--- config.mk ---
export PLATFORM = ihp-sg13g2
export DESIGN_NAME = tx_pri_sched
export DESIGN_NICKNAME = d
export VERILOG_FILES = /design/src/rtl/tx_sched_pkg.sv /design/src/rtl/pri_encoder_hi.sv /design/src/rtl/tx_pri_sched.sv
export SDC_FILE = /design/constraint.sdc
export NUM_CORES = 1
export LEC_CHECK = 0
export BUFFER_PORTS_ARGS = -buffer_cell sg13g2_buf_2
export CAP_MARGIN = 25
export CELL_PAD_IN_SITES_DETAIL_PLACEMENT = 0
export CELL_PAD_IN_SITES_GLOBAL_PLACEMENT = 1
export CORE_MARGIN = 20
export CORE_UTILIZATION = 30
export DETAILED_ROUTE_END_ITERATION = 10
export PLACE_DENSITY_LB_ADDON = 0.25
export SLEW_MARGIN = 5
export SYNTH_ARGS = -nofsm -noshare
export SYNTH_HDL_FRONTEND = slang
export SYNTH_SLANG_ARGS = --single-unit
--- constraint.sdc ---
create_clock -name i_clk -period 1.95 [get_ports i_clk]
set_input_delay 0.0975 -clock i_clk [delete_from_list [all_inputs] [get_ports i_clk]]
set_output_delay 0.0975 -clock i_clk [all_outputs]
set_load 0.005 [all_outputs]
--- src/rtl/tx_sched_pkg.sv ---
// ---------------------------------------------------------------------------
// tx_sched_pkg
// Shared definitions for the egress strict-priority scheduler:
//   - sched_state_e : scheduler FSM state encoding
//   - DEF_*         : default parameter values used by tx_pri_sched
//   - clog2()       : index width for a given number of priority queues
// ---------------------------------------------------------------------------
package tx_sched_pkg;

  typedef enum logic [1:0] {
    ST_IDLE  = 2'd0,
    ST_GRANT = 2'd1,
    ST_XMIT  = 2'd2,
    ST_IFG   = 2'd3
  } sched_state_e;

  localparam int DEF_PRI_NUM        = 8;
  localparam int DEF_IFG_CYCLES     = 12;
  localparam int DEF_TIMEOUT_CYCLES = 65535;
  localparam int DEF_TMO_CNT_WIDTH  = 16;

  // Width needed to hold an index in 0..value-1 (never less than 1 bit).
  function automatic int clog2(input int value);
    int w;
    w = 1;
    while ((32'sd1 <<< w) < value) begin
      w = w + 1;
    end
    return w;
  endfunction

endpackage

--- src/rtl/pri_encoder_hi.sv ---
// ---------------------------------------------------------------------------
// pri_encoder_hi
// Combinational highest-set-bit encoder.
// Ports:
//   req   [N-1:0]     : request vector
//   idx   [IDX_W-1:0] : index of the highest set bit of req (0 when none)
//   found             : at least one bit of req is set
// ---------------------------------------------------------------------------
module pri_encoder_hi #(
  parameter int N     = 8,
  parameter int IDX_W = 3
) (
  input  logic [N-1:0]     req,
  output logic [IDX_W-1:0] idx,
  output logic             found
);

  // Ascending scan: the last set bit visited is the highest one.
  always_comb begin
    idx   = '0;
    found = 1'b0;
    for (int i = 0; i < N; i++) begin
      idx   = req[i] ? IDX_W'(i) : idx;
      found = found | req[i];
    end
  end

endmodule

--- src/rtl/tx_pri_sched.sv ---
// ---------------------------------------------------------------------------
// tx_pri_sched
// Egress strict-priority scheduler for one switch port. Samples the per-queue
// empty flags on each info strobe, grants the highest-priority non-empty,
// gate-open queue with a one-cycle one-hot read pulse, then follows the frame
// on the MAC AXI-stream to its last beat, inserts an inter-frame gap and
// aborts a frame that never finishes.
// Ports:
//   i_clk, i_rst                : clock, asynchronous active-high reset
//   i_tx_mac_forward_info[_vld] : per-queue empty flags (1 = empty) + strobe
//   o_fifo_pri_rd_en            : one-hot, one-cycle start pulse for a queue
//   i_mac_port_link, i_sched_en : link status / global enable (gate new grants)
//   i_queue_gate_en             : per-queue gate mask (1 = open)
//   i_mac_axi_data_*            : monitored egress stream handshake
//   o_sched_busy                : high in GRANT, XMIT and IFG
//   o_cur_pri                   : most recently granted queue index
//   o_timeout                   : one-cycle pulse on watchdog abort
// ---------------------------------------------------------------------------
module tx_pri_sched
  import tx_sched_pkg::*;
#(
  parameter int PORT_FIFO_PRI_NUM = DEF_PRI_NUM,
  parameter int IFG_CYCLES        = DEF_IFG_CYCLES,
  parameter int TIMEOUT_CYCLES    = DEF_TIMEOUT_CYCLES,
  parameter int TMO_CNT_WIDTH     = DEF_TMO_CNT_WIDTH,
  parameter int PRI_W             = clog2(PORT_FIFO_PRI_NUM)
) (
  input  logic                         i_clk,
  input  logic                         i_rst,
  input  logic [PORT_FIFO_PRI_NUM-1:0] i_tx_mac_forward_info,
  input  logic                         i_tx_mac_forward_info_vld,
  output logic [PORT_FIFO_PRI_NUM-1:0] o_fifo_pri_rd_en,
  input  logic                         i_mac_port_link,
  input  logic                         i_sched_en,
  input  logic [PORT_FIFO_PRI_NUM-1:0] i_queue_gate_en,
  input  logic                         i_mac_axi_data_valid,
  input  logic                         i_mac_axi_data_ready,
  input  logic                         i_mac_axi_data_last,
  output logic                         o_sched_busy,
  output logic [PRI_W-1:0]             o_cur_pri,
  output logic                         o_timeout
);

  localparam int IFG_CNT_W = clog2(IFG_CYCLES + 1);

  // Terminal counts; IFG_LAST is only consulted when IFG_CYCLES > 0.
  localparam logic [IFG_CNT_W-1:0]         IFG_LAST = IFG_CNT_W'(IFG_CYCLES - 1);
  localparam logic [TMO_CNT_WIDTH-1:0]     TMO_LAST = TMO_CNT_WIDTH'(TIMEOUT_CYCLES - 1);
  localparam logic [PORT_FIFO_PRI_NUM-1:0] ONE_HOT0 = PORT_FIFO_PRI_NUM'(1'b1);

  sched_state_e                 state_r;
  logic [PORT_FIFO_PRI_NUM-1:0] snap_r;
  logic                         snap_vld_r;
  logic [PRI_W-1:0]             sel_r;
  logic [TMO_CNT_WIDTH-1:0]     wdog_r;
  logic [IFG_CNT_W-1:0]         ifg_cnt_r;
  logic [PORT_FIFO_PRI_NUM-1:0] rd_en_r;
  logic                         busy_r;
  logic [PRI_W-1:0]             cur_pri_r;
  logic                         timeout_r;

  logic [PORT_FIFO_PRI_NUM-1:0] elig_s;
  logic [PRI_W-1:0]             hi_idx_s;
  logic                         hi_found_s;
  logic                         last_hs_s;

  assign o_fifo_pri_rd_en = rd_en_r;
  assign o_sched_busy     = busy_r;
  assign o_cur_pri        = cur_pri_r;
  assign o_timeout        = timeout_r;

  assign last_hs_s = i_mac_axi_data_valid & i_mac_axi_data_ready & i_mac_axi_data_last;

  // Eligible queues: non-empty in a fresh snapshot, gate open, port usable.
  always_comb begin
    elig_s = '0;
    if (snap_vld_r && i_sched_en && i_mac_port_link) begin
      elig_s = ~snap_r & i_queue_gate_en;
    end else begin
      elig_s = '0;
    end
  end

  pri_encoder_hi #(
    .N     (PORT_FIFO_PRI_NUM),
    .IDX_W (PRI_W)
  ) u_pri_enc (
    .req   (elig_s),
    .idx   (hi_idx_s),
    .found (hi_found_s)
  );

  // Empty-flag snapshot. A grant consumes it so the same flags can never
  // start a second frame; a strobe landing on the grant cycle re-arms it.
  always_ff @(posedge i_clk or posedge i_rst) begin
    if (i_rst) begin
      snap_r     <= '1;
      snap_vld_r <= 1'b0;
    end else if (i_tx_mac_forward_info_vld) begin
      snap_r     <= i_tx_mac_forward_info;
      snap_vld_r <= 1'b1;
    end else if (state_r == ST_GRANT) begin
      snap_vld_r <= 1'b0;
    end
  end

  // Scheduler FSM with registered outputs, watchdog and inter-frame gap.
  always_ff @(posedge i_clk or posedge i_rst) begin
    if (i_rst) begin
      state_r   <= ST_IDLE;
      sel_r     <= '0;
      wdog_r    <= '0;
      ifg_cnt_r <= '0;
      rd_en_r   <= '0;
      busy_r    <= 1'b0;
      cur_pri_r <= '0;
      timeout_r <= 1'b0;
    end else begin
      rd_en_r   <= '0;
      timeout_r <= 1'b0;
      case (state_r)
        ST_IDLE: begin
          if (hi_found_s) begin
            sel_r   <= hi_idx_s;
            state_r <= ST_GRANT;
            busy_r  <= 1'b1;
          end
        end
        ST_GRANT: begin
          rd_en_r   <= ONE_HOT0 << sel_r;
          cur_pri_r <= sel_r;
          wdog_r    <= '0;
          state_r   <= ST_XMIT;
          busy_r    <= 1'b1;
        end
        ST_XMIT: begin
          // A last handshake wins over a watchdog expiring in the same cycle.
          if (last_hs_s) begin
            ifg_cnt_r <= '0;
            if (IFG_CYCLES == 0) begin
              state_r <= ST_IDLE;
              busy_r  <= 1'b0;
            end else begin
              state_r <= ST_IFG;
            end
          end else if (wdog_r == TMO_LAST) begin
            timeout_r <= 1'b1;
            state_r   <= ST_IDLE;
            busy_r    <= 1'b0;
          end else begin
            wdog_r <= wdog_r + TMO_CNT_WIDTH'(1);
          end
        end
        ST_IFG: begin
          if (ifg_cnt_r == IFG_LAST) begin
            state_r <= ST_IDLE;
            busy_r  <= 1'b0;
          end else begin
            ifg_cnt_r <= ifg_cnt_r + IFG_CNT_W'(1);
          end
        end
        default: begin
          state_r <= ST_IDLE;
          busy_r  <= 1'b0;
        end
      endcase
    end
  end

endmodule
==> key figures, run 1 <==
Timing
  – Worst-Margin Slew: between 0.3 and 0.4 ns
  – Max-fanout violation count: 0
  – Clock skew: around 0.0045 ns
  – FMAX: 0.640 GHz
  – Max-slew headroom: approximately 87%
  – RSZ-0062 raised after global routing: no
  – Slew Limit Fails: 0
  – Final hold violations: 0
  – Fin crit share: 80.1%
  – Setup violations, final: 0
  – Period minus WS final: 1.56 ns
  – Sum Neg Setup Slack: 0 ns
  – Tightest hold margin: 0.170 ns

Floorplanning
  – Rows: 30
  – Core Box Area: 0.0132 sq mm
  – Die area: approximately 0.025 sq mm
  – Starting Density: 31.0%
  – Tapcells: 0
  – Chip height: 157 microns
  – Die Wd: 157 microns
  – I/O Pins: 37

Route
  – Initial drt markers: 80
  – Average wire per standard cell: between 20 and 25 microns
  – First-pass DRT Iterations: 4
  – DR WL Metal4: 44 microns
  – Metal3 WL: 3390 microns
  – Via density: 6.12
  – Vias: 1749
  – Wire length on Metal2: 3560 microns
  – Remaining DRCs: 0
  – WL final: 6990 microns
  – Routed Antenna Nets: 0

Placement
  – HPWL after DPL: between 5000 and 6000 microns
  – Placed cell count: 267
  – IO Port Bufs: 36
  – Placer Congestion: between 0.5 and 0.6

Pwr
  – Maximum vdd drop: 3.56 mV
  – Total design power: 0.00264 W
  – P_leak: approximately 550 nW
  – Pwr Density: between 500 and 600 mW/mm^2

Setup path
  – Critical-path top delay cell: dfrbpq_1
  – CP Launch Type: register
  – WP data arrival: 1.67 ns
  – Delay of the slowest critical-path stage: 0.25 ns
  – Crit. End Element: register
  – Cell mode on critical path: buf_1
  – Crit path max fanout: 8
  – Worst endpoint required time: between 2 and 2.5 ns
  – Kind of critical path: reg -> reg
  – Crit-path cells: nand4_1 > nor4_2 > a21o_2 > buf_1 > buf_1 > nand3_1 > o21ai_1

Finish
  – P&R area growth vs syn: 15.3%
  – Share of cells above drive strength 1: 17.5%
  – Layout fillers: roughly 870
  – FF/Latch Area: 0.00230 sq mm
  – Footprint of the multi-input gates: approximately 0.0016 sq mm
  – Antenna diode count: 0
  – Fin nets: 311
  – Fin cells: 286

Global routing
  – First-pass GRT wire length: about 11000 microns
  – Number of global-route vias before repair: 1879
  – Initial antenna violation count: 0
  – Grt total ovfl: 0
  – Pin count of the biggest net entering global routing: 9
  – Tot GR Track Use: under 10%

Synth
  – Synth Flop Type: dfrbpq_1
  – Ys Warns: 1
  – Yosys reg bits: 47
  – Most common cell in the synthesized netlist: dfrbpq_1
  – Syn Std Cell Area: just over 0.004 sq mm
  – Register area share after synthesis: 56.4%
  – Distinct cells, synth: 27
  – Synth Instances: 222
  – Top cells by count, synth: dfrbpq_1 (47), nor2_1 (22), o21ai_1 (16)
  – Mean area per synthesized cell: 18.4 sq um
  – Share of the synthesized area in the top cell type: 56.4%
  – Synth area leaders: dfrbpq_1 (56%), mux2_1 (4.9%), nor2_1 (3.9%), o21ai_1 (3.6%), a21oi_1 (3.3%)
  – Syn Nets: 246
  – Area leader, netlist: dfrbpq_1

Min path
  – Hold crit path type: in -> reg

Clocking
  – Later-pin clock latency in the skew report: 0.23 ns
  – Num CTS Buffers: 9
  – Post-CTS setup buffers: 0
  – Max clock buf depth: 2
  – CTS sink count: 47
  – CTS H-tree depth: 3
  – Worst-path clk slew: 0.05 ns
  – CTS tree: built
  – Clock Tree Root: buf_4

Status
  – Outcome: complete, no violations

Job
  – MaxCap Viol Count: 0
-- logic make-up after synthesis --
| kind of cell | Yosys count | share of synthesized area, % |
|---|---|---|
| flops | 47 | 56.4 |
| buf+inv | 17 | 3.87 |
| compound gates | 44 | 10.8 |
| simple gates | 93 | 20.1 |
| xor+xnor | 7 | 2.49 |
| mux | 14 | 6.35 |
-- layout by cell type, fill, tap and decap left out, types with 4 or more instances in the layout --
cell type,n
a22oi_1,6
a21oi_1,15
nand3_1,15
nor2b_1,4
o21ai_1,16
buf_1,17
inv_1,10
buf_4,9
nor3_1,7
buf_2,36
nand2_1,13
dlygate4sd3_1,9
and2_1,11
nand4_1,8
nand2b_1,8
mux2_1,11
nor2_1,22
xor2_1,6
dfrbpq_1,47
-- flip-flops by register name, indices dropped and copies added (netlist names), 2 cells and up --
name and flops:
snap_r 8, sel_r 3, o_cur_pri 3, wdog_r 16
ifg_cnt_r 4, state_r 2, o_fifo_pri_rd_en 8
-- layout make-up --
class / instances / area share (%)
sequential: 47 / 48.9
multi-input combinational: 158 / 34.5
timing repair buffer: 62 / 12.7
clock buffer: 9 / 2.77
inverter: 9 / 1.04
clock inverter: 1 / 0.116
-- worst paths after layout --
kind,from,endpoint,slack [ns],cells after the start
setup / recovery,wdog_r[4]$_DFFE_PP0P_,wdog_r[0]$_DFFE_PP0P_,0.39,7
hold reg to reg,o_cur_pri[0]$_DFFE_PP0P_,o_cur_pri[0]$_DFFE_PP0P_,0.30,2
min in group asynchronous,i_rst,snap_r[0]$_DFFE_PP1P_,0.22,2
max in group asynchronous,i_rst,o_fifo_pri_rd_en[5]$_DFF_PP0_,1.25,4
setup reg to reg,wdog_r[4]$_DFFE_PP0P_,wdog_r[0]$_DFFE_PP0P_,0.39,7
hold / removal,i_queue_gate_en[7],sel_r[0]$_DFFE_PP0P_,0.17,4
-- routing by layer --
metal | track usage, % | part of all wire [%]
Metal2 | 9.21 | 51
Metal5 | 0 | 0
Metal3 | 7.27 | 48
Metal4 | 0 | 0.63
-- power by group --
| part | internal [W] | total [W] | switching, W |
|---|---|---|---|
| Clock | 0.000171 | 0.000379 | 0.000207 |
| Sequential | 0.00157 | 0.00170 | 0.000129 |
| Combinational | 0.000289 | 0.000563 | 0.000275 |
-- through the flow --
stage	worst slack, ns	utilization (%)	cell area, sq um
5_1_grt	0.238	35.7	4710
3_5_place_dp	0.411	33.6	4430
3_3_place_gp	0.486	33.6	4430
6_report	0.388	35.7	4710
4_1_cts	0.384	35.7	4710
2_1_floorplan	0.740	-	4080
-- repair_timing --
action / in CTS / in global routing
hold endpoints to repair: 8 / 0
resized for setup: 0 / 0
hold buffers: 9 / 0
-- worst max-delay path: cells and delay by family (launching register included) --
family,cells,cell delay [ns]
compound gates,2,0.25
buf+inv,2,0.39
flops,1,0.25
simple gates,3,0.54
(Power assumes the default switching activity.)
==> run 2: changes to the inputs <==
--- a/config.mk
+++ b/config.mk
@@ -5,6 +5,7 @@
 export SDC_FILE = /design/constraint.sdc
 export NUM_CORES = 1
 export LEC_CHECK = 0
+export ABC_AREA = 1
 export BUFFER_PORTS_ARGS = -buffer_cell sg13g2_buf_2
 export CAP_MARGIN = 25
 export CELL_PAD_IN_SITES_DETAIL_PLACEMENT = 0
==> constraint.sdc (replaced) <==
create_clock -name i_clk -period 1.6 [get_ports i_clk]
set_input_delay 0.08 -clock i_clk [delete_from_list [all_inputs] [get_ports i_clk]]
set_output_delay 0.08 -clock i_clk [all_outputs]
set_load 0.005 [all_outputs]
==> key figures, run 2 <==
Synth
  – Ys Warns: 1 (unchanged)
  – Synth Instances: 271 (+22%)
  – Area leader, netlist: dfrbpq_1
  – Distinct cells, synth: 25 (-7.4%)
  – Most common cell in the synthesized netlist: nand2_1
  – Syn Std Cell Area: 0.00417 sq mm (+2.1%)
  – Register area share after synthesis: 55.2% (-1.2 points)
  – Yosys reg bits: 47 (unchanged)
  – Synth Flop Type: dfrbpq_1
  – Synth area leaders: dfrbpq_1 (55%), nand2_1 (9.1%), nor2_1 (4.7%), nand3_1 (4.6%), inv_1 (3.9%)
  – Top cells by count, synth: nand2_1 (52), dfrbpq_1 (47), inv_1 (30)
  – Share of the synthesized area in the top cell type: 55.2% (-1.2 points)
  – Mean area per synthesized cell: 15.4 sq um (-16%)
  – Syn Nets: 295 (+20%)

Min path
  – Min-Delay Endpoint: snap_r[4]$_DFFE_PP1P_
  – Hold crit path type: in -> reg
  – Hold_sp: i_tx_mac_forward_info_vld
  – WHS Path Cells: 2 (-2)

Route
  – Vias: 1857 (+6.2%)
  – DR WL Metal4: 18 microns (-59%)
  – Remaining DRCs: 0 (unchanged)
  – Via density: 5.54 (-9.4%)
  – Initial drt markers: 52 (-35%)
  – Metal3 WL: 3280 microns (-3.3%)
  – Routed Antenna Nets: 0 (unchanged)
  – Uppermost layer routed: Metal4
  – Wire length on Metal2: 3740 microns (+5.1%)
  – First-pass DRT Iterations: 4 (unchanged)
  – WL final: 7030 microns (+0.64%)
  – Average wire per standard cell: 21.0 microns (-14%)

Timing
  – Fin crit share: 76.8% (-3.3 points)
  – Post-route setup slack: 0.371 ns (-0.0170 ns)
  – RSZ-0062 raised after global routing: no
  – Max-slew headroom: 90.1% (+2.9 points)
  – Period minus WS final: 1.23 ns (-0.333 ns)
  – FMAX: 0.814 GHz (+27%)
  – Sum Neg Setup Slack: 0 ns (unchanged)
  – Worst-Margin Slew: 0.249 ns (-0.0735 ns)
  – Clock skew: 0.00383 ns (-0.000684 ns)
  – Final hold violations: 0 (unchanged)
  – Max-fanout violation count: 0 (unchanged)
  – Slew Limit Fails: 0 (unchanged)
  – Setup violations, final: 0 (unchanged)

Finish
  – Commonest non-fill, non-tap cell in the layout: nand2_1
  – Fin nets: 360 (+16%)
  – Commonest cells after routing, fill and taps aside: nand2_1 (52), dfrbpq_1 (47), buf_2 (38)
  – Final instance area: 0.00482 sq mm (+2.3%)
  – Max FFs per register: 16 (unchanged)
  – Final core utilization: 36.1% (+0.37 points)
  – Antenna diode count: 0 (unchanged)
  – P&R area growth vs syn: 15.5%
  – Layout fillers: 885 (+2.1%)
  – Fin cells: 335 (+17%)
  – Share of cells above drive strength 1: 20.9% (+3.4 points)
  – Most flop-heavy register: wdog_r

Global routing
  – First-pass GRT wire length: 11800 microns (+6.3%)
  – Number of global-route vias before repair: 2028 (+7.9%)
  – Grt total ovfl: 0 (unchanged)
  – Pin count of the biggest net entering global routing: 9 (unchanged)
  – Tot GR Track Use: 4.20% (+0.13 points)
  – Initial antenna violation count: 0 (unchanged)

Setup path
  – Critical-path top delay cell: dfrbpq_1
  – Crit. End Element: register
  – FF-to-FF path depth: 11 (+4)
  – WP data arrival: 1.33 ns (-0.34 ns)
  – WP buf/inv: 3 (+1)
  – Kind of critical path: reg -> reg
  – Worst endpoint required time: 1.70 ns (-0.35 ns)
  – Crit-path leading delay family: simple AND/OR/NAND/NOR gates
  – R2r startpoint: wdog_r[11]$_DFFE_PP0P_
  – CP Launch Type: register
  – Cell mode on critical path: nand2_2
  – Crit path max fanout: 6 (-2)
  – Reg2reg end: wdog_r[11]$_DFFE_PP0P_
  – Crit-path cells: nand2_2 > inv_2 > nand3_1 > nor2_2 > nand2_2 > nand2_2 > nand2_2 > buf_1 > inv_1 > nand2_1 > o21ai_1
  – Flop2flop setup slack: 0.37 ns (-0.02 ns)
  – Delay of the slowest critical-path stage: 0.26 ns (about the same)

Clocking
  – # hold bufs at CTS: 8 (-1)
  – Worst-path clk slew: 0.05 ns (about the same)
  – CTS sink count: 47 (unchanged)
  – CTS resizes: 0 (unchanged)
  – Post-CTS setup buffers: 0 (unchanged)
  – CTS H-tree depth: 3 (unchanged)
  – Clock Tree Root: buf_4
  – CTS tree: built
  – Max clock buf depth: 2 (unchanged)
  – Num CTS Buffers: 9 (unchanged)
  – Later-pin clock latency in the skew report: 0.23 ns (about the same)

Placement
  – IO Port Bufs: 36 (unchanged)
  – Placer Congestion: 0.487 (-6.3%)
  – Placed cell count: 317 (+19%)
  – HPWL after DPL: 5500 microns (+2.8%)
  – Placed inst area: 0.00455 sq mm (+2.8%)
  – Worst slack at placement: 0.380 ns (-0.0312 ns)

Pwr
  – Comb pwr share: 21.0% (-0.4 points)
  – Maximum vdd drop: 7.39 mV (+110%)
  – Internal: 0.00237 W (+17%)
  – P_leak: 548 nW (+0.25%)
  – Sequential power share: 64.3% (about the same)
  – Switching part of the total: 24.6% (+1.4 points)
  – Pwr Density: 652 mW/mm^2 (+16%)
  – Clock power share: 14.7% (+0.3 points)
  – P_sw: 0.000771 W (+26%)

Floorplanning
  – Tapcells: 0 (unchanged)
  – Die area: 0.0249 sq mm (+1.6%)
  – Starting Density: 31.3% (+0.26 points)
  – Chip height: 158 microns (+0.77%)
  – Core Box Area: 0.0133 sq mm (+1.2%)
  – Rows: 30 (unchanged)
  – Die Wd: 158 microns (+0.77%)
  – I/O Pins: 37 (unchanged)

Job
  – MaxCap Viol Count: 0 (unchanged)

Status
  – Outcome: complete, no violations
## run 2: changes by cell type after synthesis, moves of 6 or more
cell	change
nand3_1	+6
xor2_1	-6
nor2_2	+7
nand2_2	+10
mux2_1	-11
a22oi_1	-6
inv_1	+21
nand2_1	+39
nand4_1	-6
and2_1	-11
## run 2: cells by family (layout without fill, tap and decap cells)
| group | count (synthesis) | in the layout | share of synthesized area, % |
|---|---|---|---|
| simple gates | 151 | 151 | 30.9 |
| compound gates | 36 | 36 | 8.05 |
| flops | 47 | 47 | 55.2 |
| buf+inv | 36 | 100 | 5.53 |
| xor+xnor | 1 | 1 | 0.348 |
## run 2: final cells by class
cell class / instances / area, sq um / area share [%]
Clock buffer: 9 / 131 / 2.71
Clock inverter: 1 / 5.44 / 0.113
Inverter: 32 / 178 / 3.69
Multi-Input combinational cell: 188 / 1640 / 34.0
Sequential cell: 47 / 2300 / 47.8
Timing Repair Buffer: 58 / 562 / 11.7
## run 2: per-stage QoR
step           hold WS (ns)  power [W]
3_5_place_dp          0.218    0.00270
3_3_place_gp          0.216    0.00269
4_1_cts             0.00218    0.00317
6_report             0.0111    0.00314
5_1_grt             0.00376    0.00333
2_1_floorplan         0.156    0.00250
## run 2: how the worst max path moves through the flow
stage                                       from                       end  slack [ns]  cells after the start
after detailed placement  wdog_r[11]$_DFFE_PP0P_    wdog_r[11]$_DFFE_PP0P_        0.38                     11
after global routing      state_r[1]$_DFFE_PP0P_     wdog_r[1]$_DFFE_PP0P_        0.24                      7
final                     wdog_r[11]$_DFFE_PP0P_    wdog_r[11]$_DFFE_PP0P_        0.37                     11
after CTS                 wdog_r[11]$_DFFE_PP0P_    wdog_r[11]$_DFFE_PP0P_        0.36                     11
after floorplan                            i_rst  ifg_cnt_r[0]$_DFFE_PP0P_        0.49                      1
after global placement    state_r[1]$_DFFE_PP0P_     wdog_r[3]$_DFFE_PP0P_        0.41                      7
## run 2: layer usage
metal,vias up,GRT usage [%]
Metal3,4,6.88
Metal5,-,0
Metal1,1035,-
Metal2,818,10.3
Metal4,0,0
## run 2: power by group through the flow
stage,Clock [W],Combinational (W),Sequential (W)
global placement,0,0.000654,0.00204
detailed placement,0,0.000659,0.00204
global route,0.000520,0.000768,0.00204
floorplan,0,0.000484,0.00202
CTS,0.000478,0.000674,0.00202
finish,0.000462,0.000658,0.00202
==> run 3: changes to the inputs <==
==> constraint.sdc (replaced) <==
create_clock -name i_clk -period 1.15 [get_ports i_clk]
set_input_delay 0.0575 -clock i_clk [delete_from_list [all_inputs] [get_ports i_clk]]
set_output_delay 0.0575 -clock i_clk [all_outputs]
set_load 0.005 [all_outputs]
==> key figures, run 3 (same netlist as run 2, synthesis figures left out) <==
Finish
  – Commonest cells after routing, fill and taps aside: nand2_1 (52), dfrbpq_1 (46), buf_2 (38)
  – Share of cells above drive strength 1: 22.1% (+1.2 points)
  – Max FFs per register: 16 (unchanged)
  – P&R area growth vs syn: 21.7%
  – Commonest non-fill, non-tap cell in the layout: nand2_1
  – Layout fillers: 873 (-1.4%)
  – Final core utilization: 38.0% (+1.9 points)
  – Antenna diode count: 0 (unchanged)
  – Fin nets: 382 (+6.1%)
  – Most flop-heavy register: wdog_r
  – Fin cells: 357 (+6.6%)

Route
  – Initial drt markers: 69 (+33%)
  – Vias: 1899 (+2.3%)
  – Via density: 5.32 (-4.0%)
  – DR WL Metal4: 54 microns (+200%)
  – Routed Antenna Nets: 0 (unchanged)
  – Remaining DRCs: 0 (unchanged)
  – Wire length on Metal2: 3680 microns (-1.4%)
  – WL final: 7120 microns (+1.3%)
  – Uppermost layer routed: Metal4
  – First-pass DRT Iterations: 4 (unchanged)
  – Average wire per standard cell: 19.9 microns (-4.9%)
  – Metal3 WL: 3380 microns (+3.3%)

Setup path
  – Crit-path leading delay family: simple AND/OR/NAND/NOR gates
  – Crit path max fanout: 4 (-2)
  – Kind of critical path: reg -> reg
  – Worst endpoint required time: 1.26 ns (-0.44 ns)
  – Delay of the slowest critical-path stage: 0.21 ns (-0.05 ns)
  – CP Depth: 11 (unchanged)
  – CP Launch Type: register
  – FF-to-FF path depth: 11 (unchanged)
  – WP data arrival: 1.17 ns (-0.16 ns)
  – Cell mode on critical path: nand2_2
  – WP buf/inv: 2 (-1)
  – Crit. End Element: register
  – Crit-path cells: nand2_2 > inv_2 > nand3_1 > nor2_2 > nand2_2 > nand2_2 > nand2_2 > buf_2 > nand2b_1 > nand2_1 > nand2_1
  – Critical-path top delay cell: dfrbpq_2

Placement
  – Placed cell count: 330 (+4.1%)
  – HPWL after DPL: 5530 microns (+0.57%)
  – Placer Congestion: 0.487 (about the same)
  – IO Port Bufs: 36 (unchanged)

Global routing
  – First-pass GRT wire length: 11900 microns (+0.55%)
  – Number of global-route vias before repair: 2037 (+0.44%)
  – Tot GR Track Use: 4.29% (+0.090 points)
  – Initial antenna violation count: 0 (unchanged)
  – Pin count of the biggest net entering global routing: 9 (unchanged)
  – Grt total ovfl: 0 (unchanged)

Timing
  – FMAX: 0.947 GHz (+16%)
  – Tightest hold margin: 0.133 ns (+0.122 ns)
  – Clock skew: 0.00860 ns (+0.00477 ns)
  – Worst-Margin Slew: 0.246 ns (-0.00280 ns)
  – Fin crit share: 91.9% (+15 points)
  – Max-fanout violation count: 0 (unchanged)
  – Final hold violations: 0 (unchanged)
  – Max-slew headroom: 90.2% (+0.11 points)
  – Slew Limit Fails: 0 (unchanged)
  – Sum Neg Setup Slack: 0 ns (unchanged)
  – Period minus WS final: 1.06 ns (-0.173 ns)
  – RSZ-0062 raised after global routing: yes
  – Setup violations, final: 0 (unchanged)

Clocking
  – CTS tree: built
  – CTS sink count: 47 (unchanged)
  – CTS H-tree depth: 3 (unchanged)
  – Later-pin clock latency in the skew report: 0.24 ns (about the same)
  – Max clock buf depth: 2 (unchanged)
  – Clock Tree Root: buf_4
  – Worst-path clk slew: 0.05 ns (about the same)
  – Num CTS Buffers: 9 (unchanged)

Pwr
  – Maximum vdd drop: 9.20 mV (+24%)
  – P_leak: 536 nW (-2.2%)
  – Pwr Density: 887 mW/mm^2 (+36%)

Floorplanning
  – Chip height: 158 microns (unchanged)
  – Core Box Area: 0.0133 sq mm (unchanged)
  – Tapcells: 0 (unchanged)
  – Starting Density: 31.3% (unchanged)
  – Rows: 30 (unchanged)
  – Die area: 0.0249 sq mm (unchanged)
  – Die Wd: 158 microns (unchanged)
  – I/O Pins: 37 (unchanged)

Status
  – Outcome: complete, no violations

Min path
  – Hold crit path type: in -> reg
  – WHS Path Cells: 3 (+1)

Job
  – MaxCap Viol Count: 0 (unchanged)
run 3: path summary, 6_finish.rpt:
check                                           from                       endpoint  slack, ns
min in group asynchronous                      i_rst  o_fifo_pri_rd_en[7]$_DFF_PP0_       0.15
hold reg to reg               wdog_r[15]$_DFFE_PP0P_         wdog_r[15]$_DFFE_PP0P_       0.29
setup reg to reg              wdog_r[12]$_DFFE_PP0P_         wdog_r[15]$_DFFE_PP0P_       0.09
setup / recovery              wdog_r[12]$_DFFE_PP0P_         wdog_r[15]$_DFFE_PP0P_       0.09
hold / removal             i_tx_mac_forward_info_vld          snap_r[2]$_DFFE_PP1P_       0.13
max in group asynchronous                      i_rst          snap_r[0]$_DFFE_PP1P_       0.69
run 3: layout make-up:
| type | instances | area, sq um | area share [%] |
|---|---|---|---|
| Clock inverter | 1 | 5.44 | 0.107 |
| Sequential cell | 47 | 2300 | 45.4 |
| Inverter | 32 | 180 | 3.54 |
| Clock buffer | 9 | 131 | 2.58 |
| Timing Repair Buffer | 80 | 811 | 16.0 |
| Multi-Input combinational cell | 188 | 1640 | 32.4 |
run 3: power breakdown:
group / internal, W / switching [W]
registers: 0.00265 / 0.000133
clock network: 0.000290 / 0.000354
logic: 0.000454 / 0.000617
total: 0.00340 / 0.00110
run 3: what timing repair did:
action                                  CTS  global route
endpoints found under the hold margin     8             0
hold buffers                             10             0
endpoints found under the setup margin    0            17
setup buffers                             0             7
resized for setup                         0             7
run 3: routing by layer:
metal,vias up,track usage (%)
Metal5,-,0
Metal3,13,7.46
Metal1,1084,-
Metal4,0,0
Metal2,802,9.96
run 3: worst register-to-register path, delay by kind of cell (launching register included):
family,cells,stage delay [ns]
buffers and inverters,2,0.13
AND/OR/NAND/NOR,9,0.60
flip-flops,1,0.21
run 3: through the flow:
| step | setup slack [ns] | total power, W | cell area (sq um) |
|---|---|---|---|
| finish | 0.0935 | 0.00450 | 5070 |
| global route | -0.0175 | 0.00479 | 5070 |
| CTS | 0.00529 | 0.00450 | 4990 |
| detailed placement | 0.0180 | 0.00382 | 4690 |
| global placement | 0.0584 | 0.00382 | 4690 |
| floorplan | 0.0635 | 0.00348 | 4170 |
